### src/rtl/pc_seq_unit.sv
// Fetch-stage program counter: conditional branch evaluation, stall/halt handling, redirect pulse.
// Optional taken/not-taken branch counters are enabled by defining PC_BRANCH_STATS_EN.
module pc_seq_unit #(
  parameter int              PC_W     = 16,
  parameter int              IMM_W    = 9,
  parameter logic [PC_W-1:0] RESET_PC = '0
) (
  input  logic             clk_i,
  input  logic             rst_i,
  input  logic             stall_i,
  input  logic [1:0]       bsig_i,
  input  logic [2:0]       cond_i,
  input  logic [2:0]       flags_i,
  input  logic [IMM_W-1:0] imm_i,
  input  logic [PC_W-1:0]  regsrc_i,
  output logic [PC_W-1:0]  pc_o,
  output logic [PC_W-1:0]  pc_plus2_o,
  output logic             redirect_o,
`ifdef PC_BRANCH_STATS_EN
  output logic [15:0]      br_taken_cnt_o,
  output logic [15:0]      br_ntaken_cnt_o,
`endif
  output logic             halted_o
);

  typedef enum logic {
    ST_RUN    = 1'b0,
    ST_HALTED = 1'b1
  } state_t;

  localparam logic [1:0] BS_SEQ = 2'b00;
  localparam logic [1:0] BS_B   = 2'b01;
  localparam logic [1:0] BS_BR  = 2'b10;
  localparam logic [1:0] BS_HLT = 2'b11;

  state_t          state_q, state_d;
  logic [PC_W-1:0] pc_q, pc_d;
  logic            redirect_q, redirect_d;

  logic            flag_n, flag_v, flag_z;
  logic            truth;
  logic [PC_W-1:0] pc_plus2;
  logic [PC_W-1:0] imm_sx;
  logic [PC_W-1:0] b_target;
  logic [PC_W-1:0] br_target;
  logic            accept;

  assign flag_n = flags_i[2];
  assign flag_v = flags_i[1];
  assign flag_z = flags_i[0];

  always_comb begin
    truth = 1'b0;
    case (cond_i)
      3'b000:  truth = ~flag_z;
      3'b001:  truth = flag_z;
      3'b010:  truth = ~flag_z & ~flag_n;
      3'b011:  truth = flag_n;
      3'b100:  truth = flag_z | (~flag_z & ~flag_n);
      3'b101:  truth = flag_n | flag_z;
      3'b110:  truth = flag_v;
      default: truth = 1'b1;
    endcase
  end

  // Immediate is a signed word offset; shifting by one converts it to bytes.
  assign pc_plus2  = pc_q + PC_W'(2);
  assign imm_sx    = PC_W'($signed(imm_i));
  assign b_target  = pc_plus2 + (imm_sx << 1);
  assign br_target = regsrc_i & ~PC_W'(1);
  assign accept    = (state_q == ST_RUN) && !stall_i;

  always_comb begin
    state_d    = state_q;
    pc_d       = pc_q;
    redirect_d = 1'b0;
    if (accept) begin
      case (bsig_i)
        BS_SEQ: pc_d = pc_plus2;
        BS_B: begin
          pc_d       = truth ? b_target : pc_plus2;
          redirect_d = truth;
        end
        BS_BR: begin
          pc_d       = truth ? br_target : pc_plus2;
          redirect_d = truth;
        end
        BS_HLT:  state_d = ST_HALTED;
        default: state_d = state_q;
      endcase
    end
  end

  always_ff @(posedge clk_i) begin
    if (rst_i) begin
      state_q    <= ST_RUN;
      pc_q       <= RESET_PC;
      redirect_q <= 1'b0;
    end else begin
      state_q    <= state_d;
      pc_q       <= pc_d;
      redirect_q <= redirect_d;
    end
  end

  assign pc_o       = pc_q;
  assign pc_plus2_o = pc_plus2;
  assign redirect_o = redirect_q;
  assign halted_o   = (state_q == ST_HALTED);

`ifdef PC_BRANCH_STATS_EN
  logic        is_branch;
  logic [15:0] tk_cnt_q, tk_cnt_d;
  logic [15:0] nt_cnt_q, nt_cnt_d;

  assign is_branch = accept && ((bsig_i == BS_B) || (bsig_i == BS_BR));

  always_comb begin
    tk_cnt_d = tk_cnt_q;
    nt_cnt_d = nt_cnt_q;
    if (is_branch && truth && (tk_cnt_q != 16'hFFFF))
      tk_cnt_d = tk_cnt_q + 16'd1;
    if (is_branch && !truth && (nt_cnt_q != 16'hFFFF))
      nt_cnt_d = nt_cnt_q + 16'd1;
  end

  always_ff @(posedge clk_i) begin
    if (rst_i) begin
      tk_cnt_q <= 16'd0;
      nt_cnt_q <= 16'd0;
    end else begin
      tk_cnt_q <= tk_cnt_d;
      nt_cnt_q <= nt_cnt_d;
    end
  end

  assign br_taken_cnt_o  = tk_cnt_q;
  assign br_ntaken_cnt_o = nt_cnt_q;
`endif

endmodule

### config.mk
export PLATFORM = asap7
export DESIGN_NAME = pc_seq_unit
export DESIGN_NICKNAME = d
export VERILOG_FILES = /design/src/rtl/pc_seq_unit.sv
export SDC_FILE = /design/constraint.sdc
export NUM_CORES = 1
export LEC_CHECK = 0
export BUFFER_PORTS_ARGS = -buffer_cell BUFx2_ASAP7_75t_R
export CAP_MARGIN = 5
export CORE_ASPECT_RATIO = 0.6
export CORE_UTILIZATION = 45
export CORNER = BC
export DETAILED_ROUTE_END_ITERATION = 6
export PLACE_DENSITY = 0.7
export SLEW_MARGIN = 40
export SYNTH_ARGS = -nofsm -noshare
export SYNTH_HDL_FRONTEND = slang
export SYNTH_SLANG_ARGS = --single-unit
### constraint.sdc
# times in ps, capacitances in fF
create_clock -name clk_i -period 540 [get_ports clk_i]
set_input_delay 0 -clock clk_i [delete_from_list [all_inputs] [get_ports clk_i]]
set_output_delay 0 -clock clk_i [all_outputs]
set_load 2 [all_outputs]
# After elaboration in Yosys (flattened, before gate mapping)

Cells that the tools add are included.

Bitwise logic cells: 8
Reductions and logical operators: 9
Eq/ne operators: 9
Add/sub/neg operators: 2
Mux-type cells: 4

Operators with widths:

| kind                  | count |
|---|---|
| $pmux 16 s3           | 1 |
| $mux 16               | 2 |
| $add 16x16->16        | 1 |
| $add 16x2->16 const B | 1 |
| $eq 3x3->1 const B    | 3 |
| $pmux 1 s7            | 1 |
| $eq 3x2->1 const B    | 2 |
| $not 1->1             | 5 |
| $eq 2x2->1 const B    | 2 |
| $reduce_and 2->1      | 2 |
| $eq 3x1->1 const B    | 1 |
| $logic_not 3->1       | 1 |
| $reduce_bool 3->1     | 1 |
| $reduce_or 3->1       | 1 |
| $eq 2x1->1 const B    | 1 |
| $logic_not 2->1       | 1 |
| $or 1x1->1            | 2 |
| $reduce_or 2->1       | 1 |
| $and 1x1->1           | 1 |
| $logic_and 1x1->1     | 1 |
| $logic_not 1->1       | 1 |

Flip-flop bits (word level): 18
Bits of input ports: 36
Output and inout port bits: 34
Logic and storage cells: 35

# Depth between registers and ports, before layout

Gate-level depths: netlist (run 1).

Depth after elaboration: 6
Mapped depth: 12
Mapped depth without buffers: 11

# Worst setup path before layout (run 1)

OpenSTA, ideal clock, no wires.

Path kind: register to register
Start: register pc_q[1], in the netlist pc_o[1]
End: register pc_q[14], in the netlist pc_o[14]
Data required time: 524.9 ps
Buffers on the path: 1
Stages on the path, launching flop included: 13
Arrival: 321.4 ps
Path slack: 203.5 ps
Period minus slack after synthesis: 336.5 ps
Setup time: 15.1 ps
Path through: DFFHQNx1 > BUFx6f > XOR2x2 > FAx1 > FAx1 > INVx1 > MAJx2 > AO221x1 > AO221x1 > NAND2x1 > OR5x1 > AND5x1 > AO211x2

Cells in the longest elaborated chain, start to end: 4
Elaborated cells on any way between the ends: 5
Classes of those cells: add/sub: 2; mux: 3

Ends and longest elaborated chain:

| what                   | RTL line | text |
|---|---|---|
| from (decl)            | 37       | `logic [PC_W-1:0] pc_q, pc_d;` |
| from (signal assigned) | 101      | `pc_q <= pc_d;` |
| $add 16x2->16          | 67       | `assign pc_plus2 = pc_q + PC_W'(2);` |
| net pc_plus2_o[2]      | 17       | `output logic [PC_W-1:0] pc_plus2_o,` |
| $add 16x16->16         | 69       | `assign b_target = pc_plus2 + (imm_sx << 1);` |
| $mux 16                | 81       | `pc_d = truth ? b_target : pc_plus2;` |
| $pmux 16 s3            | 78       | `case (bsig_i)` |

The timed path passes the listed nets, and every way through them passes these cells.
A chain may end at the register's enable or synchronous reset.

# Final worst setup path (run 1)

Start: register pc_q[1], in the netlist pc_o[1]
End: register pc_q[14], in the netlist pc_o[14]

Cells in the longest elaborated chain, start to end: 4
Elaborated cells on any way between the ends: 5
Classes of those cells: add/sub: 2; mux: 3

Ends and longest elaborated chain:

| what            | RTL line |
|---|---|
| $add 16x2->16 * | 67 |
| $add 16x16->16  | 69 |
| $mux 16         | 81 |
| $pmux 16 s3 *   | 78 |

Every way passes the cells marked *; elsewhere a longest branch is shown, timed or not.

==> results.md, run 1 <==
Placement:
- At the end of routability-driven placement, the weighted congestion stood at 0.5469.
- Before CTS, the worst setup slack after placement is 189.3 ps.
- The HPWL after detailed placement is 718.2 um.
- During placement, the flow inserted port buffers numbering 66.

Status:
- The run finished with clean final reports.

Routing:
- The first-pass detailed-route iteration total is 2.
- The final routed wire length divided by cell count is 2.075 um.
- Detailed routing placed a total of 378 um of wire on M3.
- Dividing the detail-routed via count by the number of cells gives 7.779.
- The total routed wire length on the M2 layer is 415 um.
- The total vias in the final route is 3516.
- The number of DRC markers after the initial detailed-route iteration is 88.
- The remaining number of nets flagged by the antenna check after routing is 0.
- The routed design has 938 um of wire.
- The DRC violation count after routing is 0.
- The routed length on M4 is 115 um.

Clocking:
- Clock tree synthesis selected as its root buffer the cell BUFx4_ASAP7_75t_R.
- The clock buffer count from CTS is 3.
- TritonCTS built the clock tree.
- The longest clock path from root to sink contains 2 buffers.
- CTS built an H-tree with a depth of 1.
- The clock input transition at the sequential cells of the worst setup and hold paths is 18 ps.
- The total clock sinks is 17.
- The clock latency at the later pin of the worst-skew pair is 39 ps.

Global routing:
- Summed over all layers, the global routing overflow is 0.
- The via count of the first global-routing pass is 3106.
- The aggregate global-route resource usage is 9.160%.
- The maximum number of pins on one net before global-route repair is 29.
- The global-route wire length before repair is 1478 um.

Synthesis:
- For this run, the leading register cell type out of synthesis is DFFHQNx1_ASAP7_75t_R.
- After synthesis, the share of flip-flops with an asynchronous set or reset is 0%.
- The area of the mapped netlist is 37.54 um^2.
- The Yosys warning count is 1.
- The instance count of the mapped netlist is 335.
- The library cell with the largest summed area after synthesis is DFFHQNx1_ASAP7_75t_R.
- Synthesis instantiated 44 different standard cells from the library.
- The area share of the largest cell type after synthesis is 13.20%.
- Synthesis inferred 17 register bits.
- The synthesized area divided by synthesized cell count is 0.1121 um^2.
- By instance count, the leading cell after synthesis is INVx1_ASAP7_75t_R.
- Sorting the synthesized cells by how often they occur yields INVx1_ASAP7_75t_R, BUFx2_ASAP7_75t_R, AO21x1_ASAP7_75t_R, AOI21x1_ASAP7_75t_R, XNOR2x2_ASAP7_75t_R.
- In the post-synthesis netlist, the biggest area contributors are DFFHQNx1_ASAP7_75t_R, XNOR2x2_ASAP7_75t_R, AOI21x1_ASAP7_75t_R.
- The part of the Yosys area used for sequential elements is 13.20%.

Cells and area:
- The area added between synthesis and finish is 17.40%.
- The area taken by multi-input logic gates is 28.59 um^2.
- The share of post-route cells with drive strength above 1 is 43.03%.
- The final layout contains 441 nets.
- At the end of the flow the core is filled with cells to 55.72%.
- The number of antenna cells inserted is 0.
- The sequential cells in the finished layout cover a total of 4.957 um^2.
- The layout filler cell count is 456.

STA:
- The share of the cycle needed by the critical path after routing is 65.63%.
- Across the routed clock network, the largest skew measured is 0.8128 ps.
- Derived from the worst setup path, the maximum achievable clock frequency is 2.822 GHz.
- The worst hold-check slack is 2.857 ps.
- At the pin with the least slew margin, the transition time is 84.82 ps.
- Setup violations remaining at the end of the flow were counted as 0.
- The worst max-slew margin expressed relative to the limit is 73.49%.
- Setup slack on the critical path of the routed design comes to 185.6 ps.
- The clock period minus worst slack is 354.4 ps.
- Setup repair after global routing left no endpoint under its margin.
- The setup TNS after final layout is 0 ps.
- The hold violation total from the final report was 0.
- The max-slew violation count is 0.

Power:
- The power density normalized to cell area is 5317 nW/um^2.
- For this design the static power due to leakage is 0.02702 uW.
- Power comes to 234.3 uW.
- Across the VDD grid, the largest voltage drop is 0.001850 V.

Floorplanning:
- After floorplanning, the core was divided into 25 placement rows.
- The floorplan step defined a die boundary enclosing 125.2 um^2.
- The initial standard-cell utilization of the core is 47.47%.
- The core box area is 79.10 um^2.
- The die height is 9.075 um.
- 70 I/O pins were placed.
- The die is 13.79 um wide.

Setup path:
- The worst setup path is launched from a register.
- STA puts the critical path data arrival time at 388 ps.
- The data required time at the worst endpoint is 573 ps.
- The capturing element type of the critical path is a register.
- The top fanout value on the critical path is 14.
- The worst setup path category is reg -> reg.

Flow run:
- The number of maximum-capacitance violations is 0.

Worst hold path:
- The min-delay analysis places its worst path in the category in -> reg.
-- power breakdown --
group          leakage, uW  switching, uW  internal (uW)
Clock             0.000457           18.2           25.8
Combinational       0.0238           65.7           62.9
Sequential         0.00275           8.31           53.4
Total               0.0270           92.2            142
-- state kept, by name, indices dropped and copies added (netlist names) --
signal / cells
halted_o: 1
redirect_o: 1
pc_o: 15
-- cell families (layout without fill, tap and decap cells) --
kind of cell / Yosys count / after routing / share of synthesized area [%]
other: 1 / 2 / 0.1165
AO/OA/AOI/OAI: 107 / 107 / 35.34
flip-flops: 17 / 17 / 13.20
adder cells (fa/ha/maj): 6 / 6 / 2.485
buffers and inverters: 68 / 134 / 10.52
XOR/XNOR: 20 / 20 / 8.544
AND/OR/NAND/NOR: 116 / 116 / 29.79
-- per-stage QoR --
| stage | std cells | area, um^2 |
|---|---|---|
| finish | 452 | 44.08 |
| global route | 452 | 44.08 |
| CTS | 452 | 44.08 |
| detailed placement | 430 | 42.22 |
| global placement | 428 | 41.93 |
| floorplan | 336 | 37.59 |
-- metal layers --
metal,share of wire (%),track usage (%)
M2,44,24.09
M3,40,15.57
M4,12,2.760
M5,3.0,1.738
M6,0,0
M7,0,0
-- path summary, 6_finish.rpt --
| path | from | to | slack [ps] | cells after the start |
|---|---|---|---|---|
| min reg2reg | halted_o$_SDFFE_PP0P_ | halted_o$_SDFFE_PP0P_ | 49 | 2 |
| max reg2reg | pc_o[1]$_SDFFE_PP0P_ | pc_o[14]$_SDFFE_PP0P_ | 186 | 10 |
| min | regsrc_i[7] | pc_o[7]$_SDFFE_PP0P_ | 3 | 4 |
| max | pc_o[1]$_SDFFE_PP0P_ | pc_o[14]$_SDFFE_PP0P_ | 186 | 10 |
-- what timing repair did --
| action | in CTS | in global routing |
|---|---|---|
| endpoints found under the hold margin | 8 | 0 |
| setup buffers | 0 | 0 |
| resized for setup | 0 | 0 |
| hold buffers | 18 | 0 |
-- worst max-delay path, cell delays in order, from the launching register on --
cell                  delay [ps]
DFFHQNx1_ASAP7_75t_R          57
OR4x2_ASAP7_75t_R             56
NOR3x1_ASAP7_75t_R            40
XNOR2x2_ASAP7_75t_R           43
INVx5_ASAP7_75t_R             14
NAND2x1_ASAP7_75t_R            7
AO221x1_ASAP7_75t_R           27
NAND2x1_ASAP7_75t_R           19
OR5x1_ASAP7_75t_R             24
AND5x1_ASAP7_75t_R            31
AO211x2_ASAP7_75t_R           19
-- layout make-up --
| cell class | instances | area share [%] |
|---|---|---|
| sequential | 17 | 11.25 |
| tap | 50 | 3.308 |
| timing repair buffer | 86 | 14.56 |
| tie | 2 | 0.1985 |
| multi-input combinational | 249 | 64.87 |
| inverter | 44 | 4.598 |
| clock buffer | 4 | 1.224 |
-- placed cells by master (no fill, tap or decap), drive strengths merged, types with 4 or more instances in the layout --
cell type   n
INV        44
AOI211      6
OA21       16
NOR3        5
AND2       16
NAND2      17
NOR2       11
OA211       5
AO22        7
AO221      12
AOI22       4
AOI21      19
OR3        20
MAJ         4
AO32        6
OAI21       6
OR4         8
DFFHQN     17
OR2         7
XNOR2      19
BUF        90
AND3       17
AND4        8
AO21       19
Power figures use the tool's default switching activity.
==> run 2, diff against run 1 <==
Settings changed: PLACE_DENSITY 0.7 to 0.72.
Clock period 540 ps to 310 ps, I/O delays scaled along.
==> run 2 against run 1 <==
Against the previous run:
- non-clock buffer count up 24
- sequential power rose by 65%
- setup slack worse by 180 ps
- via count grew 2.3%
- cell area grew 4.5%
- hold slack got worse by 2.0 ps
- global-route usage rose by 0.080 points
- total power is 81% higher
- clock skew grew 2.2 ps
- wire length rose by 1.1%
- critical endpoint unchanged
- largest power group unchanged
==> results.md, run 2 (synthesis gave the netlist of run 1 again) <==
Status:
- The flow ran to the end, and the final reports show no timing, DRC or antenna violations.

Power:
- The worst-case vdd ir drop is 0.002746 V.
- The clock network fraction of design power is 18.3%.
- The combinational share of power is 57.8%.
- Per report_power, the sequential group accounts for 24.0% of the total.
- Power spread over the standard cell area amounts to 9209 nW/um^2.
- The internal power of the cells totals 260.0 uW.
- The static leakage power is 0.02929 uW.
- The net switching component of the power is 164.1 uW.
- The switching portion of total power is 38.70%.

Cells and area:
- The register with the most flip-flops in the layout has 15 of them.
- The share of post-route cells with drive strength above 1 is 46.24%.
- In the layout the commonest cells are BUFx2_ASAP7_75t_R, INVx1_ASAP7_75t_R, BUFx3_ASAP7_75t_R.
- The finished layout holds 476 standard cells, fillers aside.
- The number of antenna diodes in the final layout is 0.
- The final design area excluding fillers is 46.06 um^2.
- The commonest non-fill, non-tap cell in the layout is BUFx2_ASAP7_75t_R.
- Relative to the synthesized area, the layout overhead comes to 22.68%.
- The number of nets in the layout is 465.

Clocking:
- The longest clock path from root to sink contains 2 buffers.
- The count of H-tree levels built during CTS is 1.
- The TritonCTS clock tree is done.
- The number of gates resized after CTS is 0.
- The root buffer cell is BUFx4_ASAP7_75t_R.
- The clock input transition at the sequential cells of the worst setup and hold paths is 19 ps.
- Buffers inserted during clock tree synthesis total 3.
- For this design, the sink count on the clock tree is 17.
- The clock latency at the later pin of the worst-skew pair is 40 ps.

Floorplanning:
- The initial standard-cell utilization of the core is 47.47%.
- The die extent in x is 13.79 um.
- The die is 9.075 um tall.
- The core box area is 79.10 um^2.
- The number of rows in the core area is 25.
- 70 I/O pins were placed.
- The floorplan die area is 125.2 um^2.

Setup path:
- The top fanout value on the critical path is 5.
- STA classifies the critical path startpoint as a register.
- By startpoint and endpoint, the worst setup path is classified as reg -> reg.
- STA classifies the critical path endpoint as a register.
- At the worst endpoint, the required time is 343 ps.
- The signal arrival time at the worst endpoint is 340 ps.

Global routing:
- The aggregate global routing overflow is 0.
- The via count of the first global-routing pass is 3196.
- For this run, the total global-route usage over all layers was measured as 9.240%.
- The first global-routing pass estimated 1491 um of wire.
- The maximum number of pins on one net before global-route repair is 22.

STA:
- The highest attainable clock frequency is 3.254 GHz.
- The worst max-slew margin expressed relative to the limit is 58.17%.
- The max-slew violation count is 0.
- The smallest clock period supported by the final layout is computed as 307.3 ps.
- The tightest hold path in the finished design has a slack of 0.8443 ps.
- The hold violation total from the final report is 0.
- The actual transition at the worst max-transition pin is 133.9 ps.
- The share of the cycle needed by the critical path after routing is 99.14%.
- Setup repair after global routing could not meet its margin everywhere.
- For the final database, setup skew stands at 3.033 ps.
- The worst setup slack after layout is 2.664 ps.
- Setup violations remaining at the end of the flow were counted as 0.

Routing:
- The routed length on M4 is 143 um.
- The final route contains 3597 vias.
- Dividing the detail-routed wire length by the instance count gives 1.992 um.
- The remaining number of nets flagged by the antenna check after routing is 0.
- The total routed wire length on the M2 layer is 391 um.
- The first-pass detailed-route iteration total is 4.
- Summed over all nets, wire length on M3 after detailed routing comes to 386 um.
- In the routed design, unresolved DRC markers number 0.
- The number of DRC markers after the initial detailed-route iteration is 79.
- After detailed routing, the number of vias per cell comes to 7.557.
- After detailed routing, the total wire length is 948 um.

Flow run:
- Max-cap violations in this run came to 0.

Placement:
- The post-placement cell area is 44.12 um^2.
- Before CTS, the worst setup slack after placement is -6.526 ps.
- After legalization and detailed placement, the total HPWL measured 760.5 um.
- The weighted congestion reported at the end of routability-driven placement is 0.5692.
- The placed cell count is 453.
- The count of input and output buffers is 66.

Worst hold path:
- The classification of the worst-slack hold path is in -> reg.
## run 2: routing by layer
layer	vias up	track usage (%)	share of wire (%)
M6	0	0	0
M1	1383	-	-
M5	0	1.560	2.8
M2	1870	23.41	41
M7	-	0	0
M4	37	3.670	15
M3	307	15.94	41
## run 2: final timing paths
kind,start,to,slack (ps),cells past startpoint
max,pc_o[1]$_SDFFE_PP0P_,pc_o[14]$_SDFFE_PP0P_,3,11
min,regsrc_i[1],pc_o[1]$_SDFFE_PP0P_,0.8,5
max reg2reg,pc_o[1]$_SDFFE_PP0P_,pc_o[14]$_SDFFE_PP0P_,3,11
min reg2reg,halted_o$_SDFFE_PP0P_,halted_o$_SDFFE_PP0P_,49,2
## run 2: stage by stage
stage / TNS [ps] / total power (uW) / util, %
5_1_grt: -7.284 / 436.3 / 58.23
6_report: 0 / 424.1 / 58.23
3_3_place_gp: 0 / 340.6 / 55.78
2_1_floorplan: -16.16 / 287.3 / -
4_1_cts: 0 / 423.7 / 58.23
3_5_place_dp: -6.526 / 341.3 / 55.78
## run 2: critical path: stages, from the launching register on
cell and delay (ps):
DFFHQNx1_ASAP7_75t_R 50, XOR2x2_ASAP7_75t_R 32, FAx1_ASAP7_75t_R 22, FAx1_ASAP7_75t_R 25, INVx1_ASAP7_75t_R 9, MAJx2_ASAP7_75t_R 21
AO221x1_ASAP7_75t_R 23, AO221x1_ASAP7_75t_R 29, NAND2x1_ASAP7_75t_R 20, OR5x1_ASAP7_75t_R 22, AND5x1_ASAP7_75t_R 28, AO211x2_ASAP7_75t_R 17
## run 2: area by class of cell
class / instances / area [um^2]
fillers: 423 / 33.04
inverters: 44 / 2.027
tie cells: 2 / 0.08748
clock buffers: 4 / 0.5395
flip-flops and latches: 17 / 4.957
repair buffers: 110 / 8.398
well taps: 50 / 1.458
multi-input cells: 249 / 28.59
## run 2: repair_timing
| action | CTS | global route |
|---|---|---|
| hold endpoints to repair | 8 | 0 |
| endpoints found under the setup margin | 1 | 1 |
| setup buffers | 1 | 0 |
| pin swaps | 3 | 4 |
| hold buffers | 18 | 0 |
## run 2: power groups by stage
| stage | clock (uW) | sequential [uW] | combinational, uW |
|---|---|---|---|
| 6_report | 77.4 | 102 | 245 |
| 4_1_cts | 77.5 | 102 | 244 |
| 3_3_place_gp | 0 | 105 | 236 |
| 3_5_place_dp | 0 | 105 | 237 |
| 5_1_grt | 79.8 | 102 | 254 |
| 2_1_floorplan | 0 | 104 | 183 |
==> run 3, diff against run 2 <==
Settings changed: CTS_BUF_LIST set to BUFx4_ASAP7_75t_R BUFx8_ASAP7_75t_R, PLACE_DENSITY 0.72 to 0.82.
==> run 3 against run 2 <==
Against the previous run:
- first-iteration DRC count increased by 28%
- largest power group unchanged
- largest cell class unchanged
- utilization decreased by 0.37 points
- total power decreased by 3.6%
- non-clock buffer count decreased by 2
- critical path type unchanged
- clock power decreased by 19%
- setup slack improved by 1.9 ps
==> results.md, run 3 (synthesis gave the netlist of run 1 again) <==
Status:
- The flow ran to the end, and the final reports show no timing, DRC or antenna violations.

Routing:
- In this run the remaining antenna-violating nets after routing total 0.
- The first-pass detailed-route iteration total is 4.
- Routed signal wires occupy layers up through M5.
- In the routed design, unresolved DRC markers number 0.
- The final routed wire length divided by cell count is 2.015 um.
- The routed wire length is 955 um.
- The total routed wire length on the M2 layer is 391 um.
- The post-detailed-route via-to-cell ratio is 7.578.
- Summed over all nets, wire length on M3 after detailed routing comes to 411 um.
- The number of DRC markers after the initial detailed-route iteration is 101.
- Summed over all nets, wire length on M4 after detailed routing comes to 120 um.
- The total vias in the final route is 3592.

Clocking:
- The maximum clock path buffer count is 2.
- The total clock sinks is 17.
- The clock input transition at the sequential cells of the worst setup and hold paths is 18 ps.
- The clock reaches the later pin of the worst-skew pair after 39 ps.
- In this run, CTS created clock tree buffers numbering 3.
- The root buffer cell is BUFx4_ASAP7_75t_R.
- The TritonCTS clock tree is done.
- CTS built an H-tree with a depth of 1.
- The number of gates resized after CTS is 0.

Setup path:
- For the worst setup path, the data arrival time is 338 ps.
- The worst setup path is launched from a register.
- The worst setup path category is reg -> reg.
- In this run the worst path has a maximum fanout of 4.
- The data required time at the worst endpoint is 343 ps.
- The capturing element type of the critical path is a register.

Placement:
- The count of input and output buffers is 66.
- The post-placement cell area is 44.12 um^2.
- The congestion estimate from routability-driven global placement came to 0.5678.
- Detailed placement ended at an HPWL of 751.5 um.

STA:
- The worst max-slew margin expressed relative to the limit is 66.04%.
- The number of setup violations in the final report is 0.
- For the final database, setup skew stands at 2.007 ps.
- The highest attainable clock frequency is 3.274 GHz.
- The actual transition at the worst max-transition pin is 108.7 ps.
- The tightest hold path in the finished design has a slack of 0.5733 ps.
- The clock period minus worst slack is 305.5 ps.
- The max-slew violation count is 0.
- Setup repair after global routing could not meet its margin everywhere.
- The hold violation total from the final report is 0.
- The share of the cycle needed by the critical path after routing is 98.54%.

Cells and area:
- In the final layout, the share of cells above drive strength 1 is 45.99%.
- The library cell used most frequently in the layout, excluding fill and tap cells, is BUFx2_ASAP7_75t_R.
- After routing the design area is 45.77 um^2.
- The area added between synthesis and finish is 21.90%.
- The register with the most flip-flops in the layout has 15 of them.
- The number of antenna cells inserted is 0.
- In the layout the commonest cells are BUFx2_ASAP7_75t_R, INVx1_ASAP7_75t_R, BUFx3_ASAP7_75t_R.
- The final cell utilization of the core is 57.86%.
- Counting the fill cells in the layout gives 413.
- The number of nets in the layout is 463.

Power:
- VDD sags by at most 0.002794 V.
- For this design the static power due to leakage is 0.02899 uW.
- The power density normalized to cell area is 8932 nW/um^2.

Floorplanning:
- The die height is 9.075 um.
- The core box area is 79.10 um^2.
- For this design the top-level I/O count stands at 70.
- The die covers 125.2 um^2.
- The initial standard-cell utilization of the core is 47.47%.
- The number of rows in the core area is 25.
- In this run the horizontal extent of the chip is 13.79 um.

Global routing:
- The global-route wire length before repair is 1484 um.
- The aggregate global routing overflow is 0.
- The maximum number of pins on one net before global-route repair is 22.
- The aggregate global-route resource usage is 9.206%.
- The via count of the first global-routing pass is 3266.

Worst hold path:
- The classification of the worst-slack hold path is in -> reg.

Flow run:
- The number of maximum-capacitance violations is 0.
## run 3: cell type report
cell class	instances	area [um^2]	area share, %
clock buffer	4	0.4082	0.8920
timing repair buffer	108	8.238	18.00
sequential	17	4.957	10.83
multi-input combinational	249	28.59	62.47
tie	2	0.08748	0.1911
inverter	44	2.027	4.428
tap	50	1.458	3.186
## run 3: where the power goes
group	leakage, uW	total (uW)	switching [uW]	internal [uW]
sequential	0.00275	102	8.61	93.0
clock	0.000304	62.7	31.8	30.9
combinational	0.0259	245	124	121
total	0.0290	409	164	245
## run 3: critical path: stages, from the launching register on
cell and delay (ps):
DFFHQNx1_ASAP7_75t_R 48, BUFx3_ASAP7_75t_R 19, AND2x2_ASAP7_75t_R 16, FAx1_ASAP7_75t_R 20
FAx1_ASAP7_75t_R 27, INVx1_ASAP7_75t_R 10, MAJx2_ASAP7_75t_R 21, AO221x1_ASAP7_75t_R 23
AO221x1_ASAP7_75t_R 28, NAND2x1_ASAP7_75t_R 19, OR5x1_ASAP7_75t_R 21, AND5x1_ASAP7_75t_R 28
AO211x2_ASAP7_75t_R 18
## run 3: final timing paths
path / startpoint / to / slack [ps] / cells after the start
worst max-delay path: pc_o[1]$_SDFFE_PP0P_ / pc_o[14]$_SDFFE_PP0P_ / 5 / 12
worst min register to register: halted_o$_SDFFE_PP0P_ / halted_o$_SDFFE_PP0P_ / 49 / 2
worst max register to register: pc_o[1]$_SDFFE_PP0P_ / pc_o[14]$_SDFFE_PP0P_ / 5 / 12
worst min-delay path: regsrc_i[8] / pc_o[8]$_SDFFE_PP0P_ / 0.6 / 5
## run 3: stage by stage
step | setup TNS, ps | std cells | setup slack, ps | total power (uW)
2_1_floorplan | -16.16 | 336 | -16.16 | 287.3
3_3_place_gp | 0 | 453 | 3.716 | 339.3
3_5_place_dp | -2.075 | 453 | -2.075 | 341.4
4_1_cts | 0 | 474 | 1.657 | 407.2
5_1_grt | -1.056 | 474 | -1.056 | 419.7
6_report | 0 | 474 | 4.519 | 408.8
## run 3: repair_timing
item                                    4_1_cts  5_1_grt
endpoints found under the hold margin         8        0
endpoints found under the setup margin        0        2
setup buffers                                 0        0
hold buffers                                 17        0
## run 3: metal layers
| layer | global-route usage (%) | vias up |
|---|---|---|
| M2 | 22.89 | 1881 |
| M1 | - | 1379 |
| M6 | 0 | 0 |
| M3 | 16.78 | 290 |
| M7 | 0 | - |
| M4 | 2.760 | 42 |
| M5 | 1.915 | 0 |
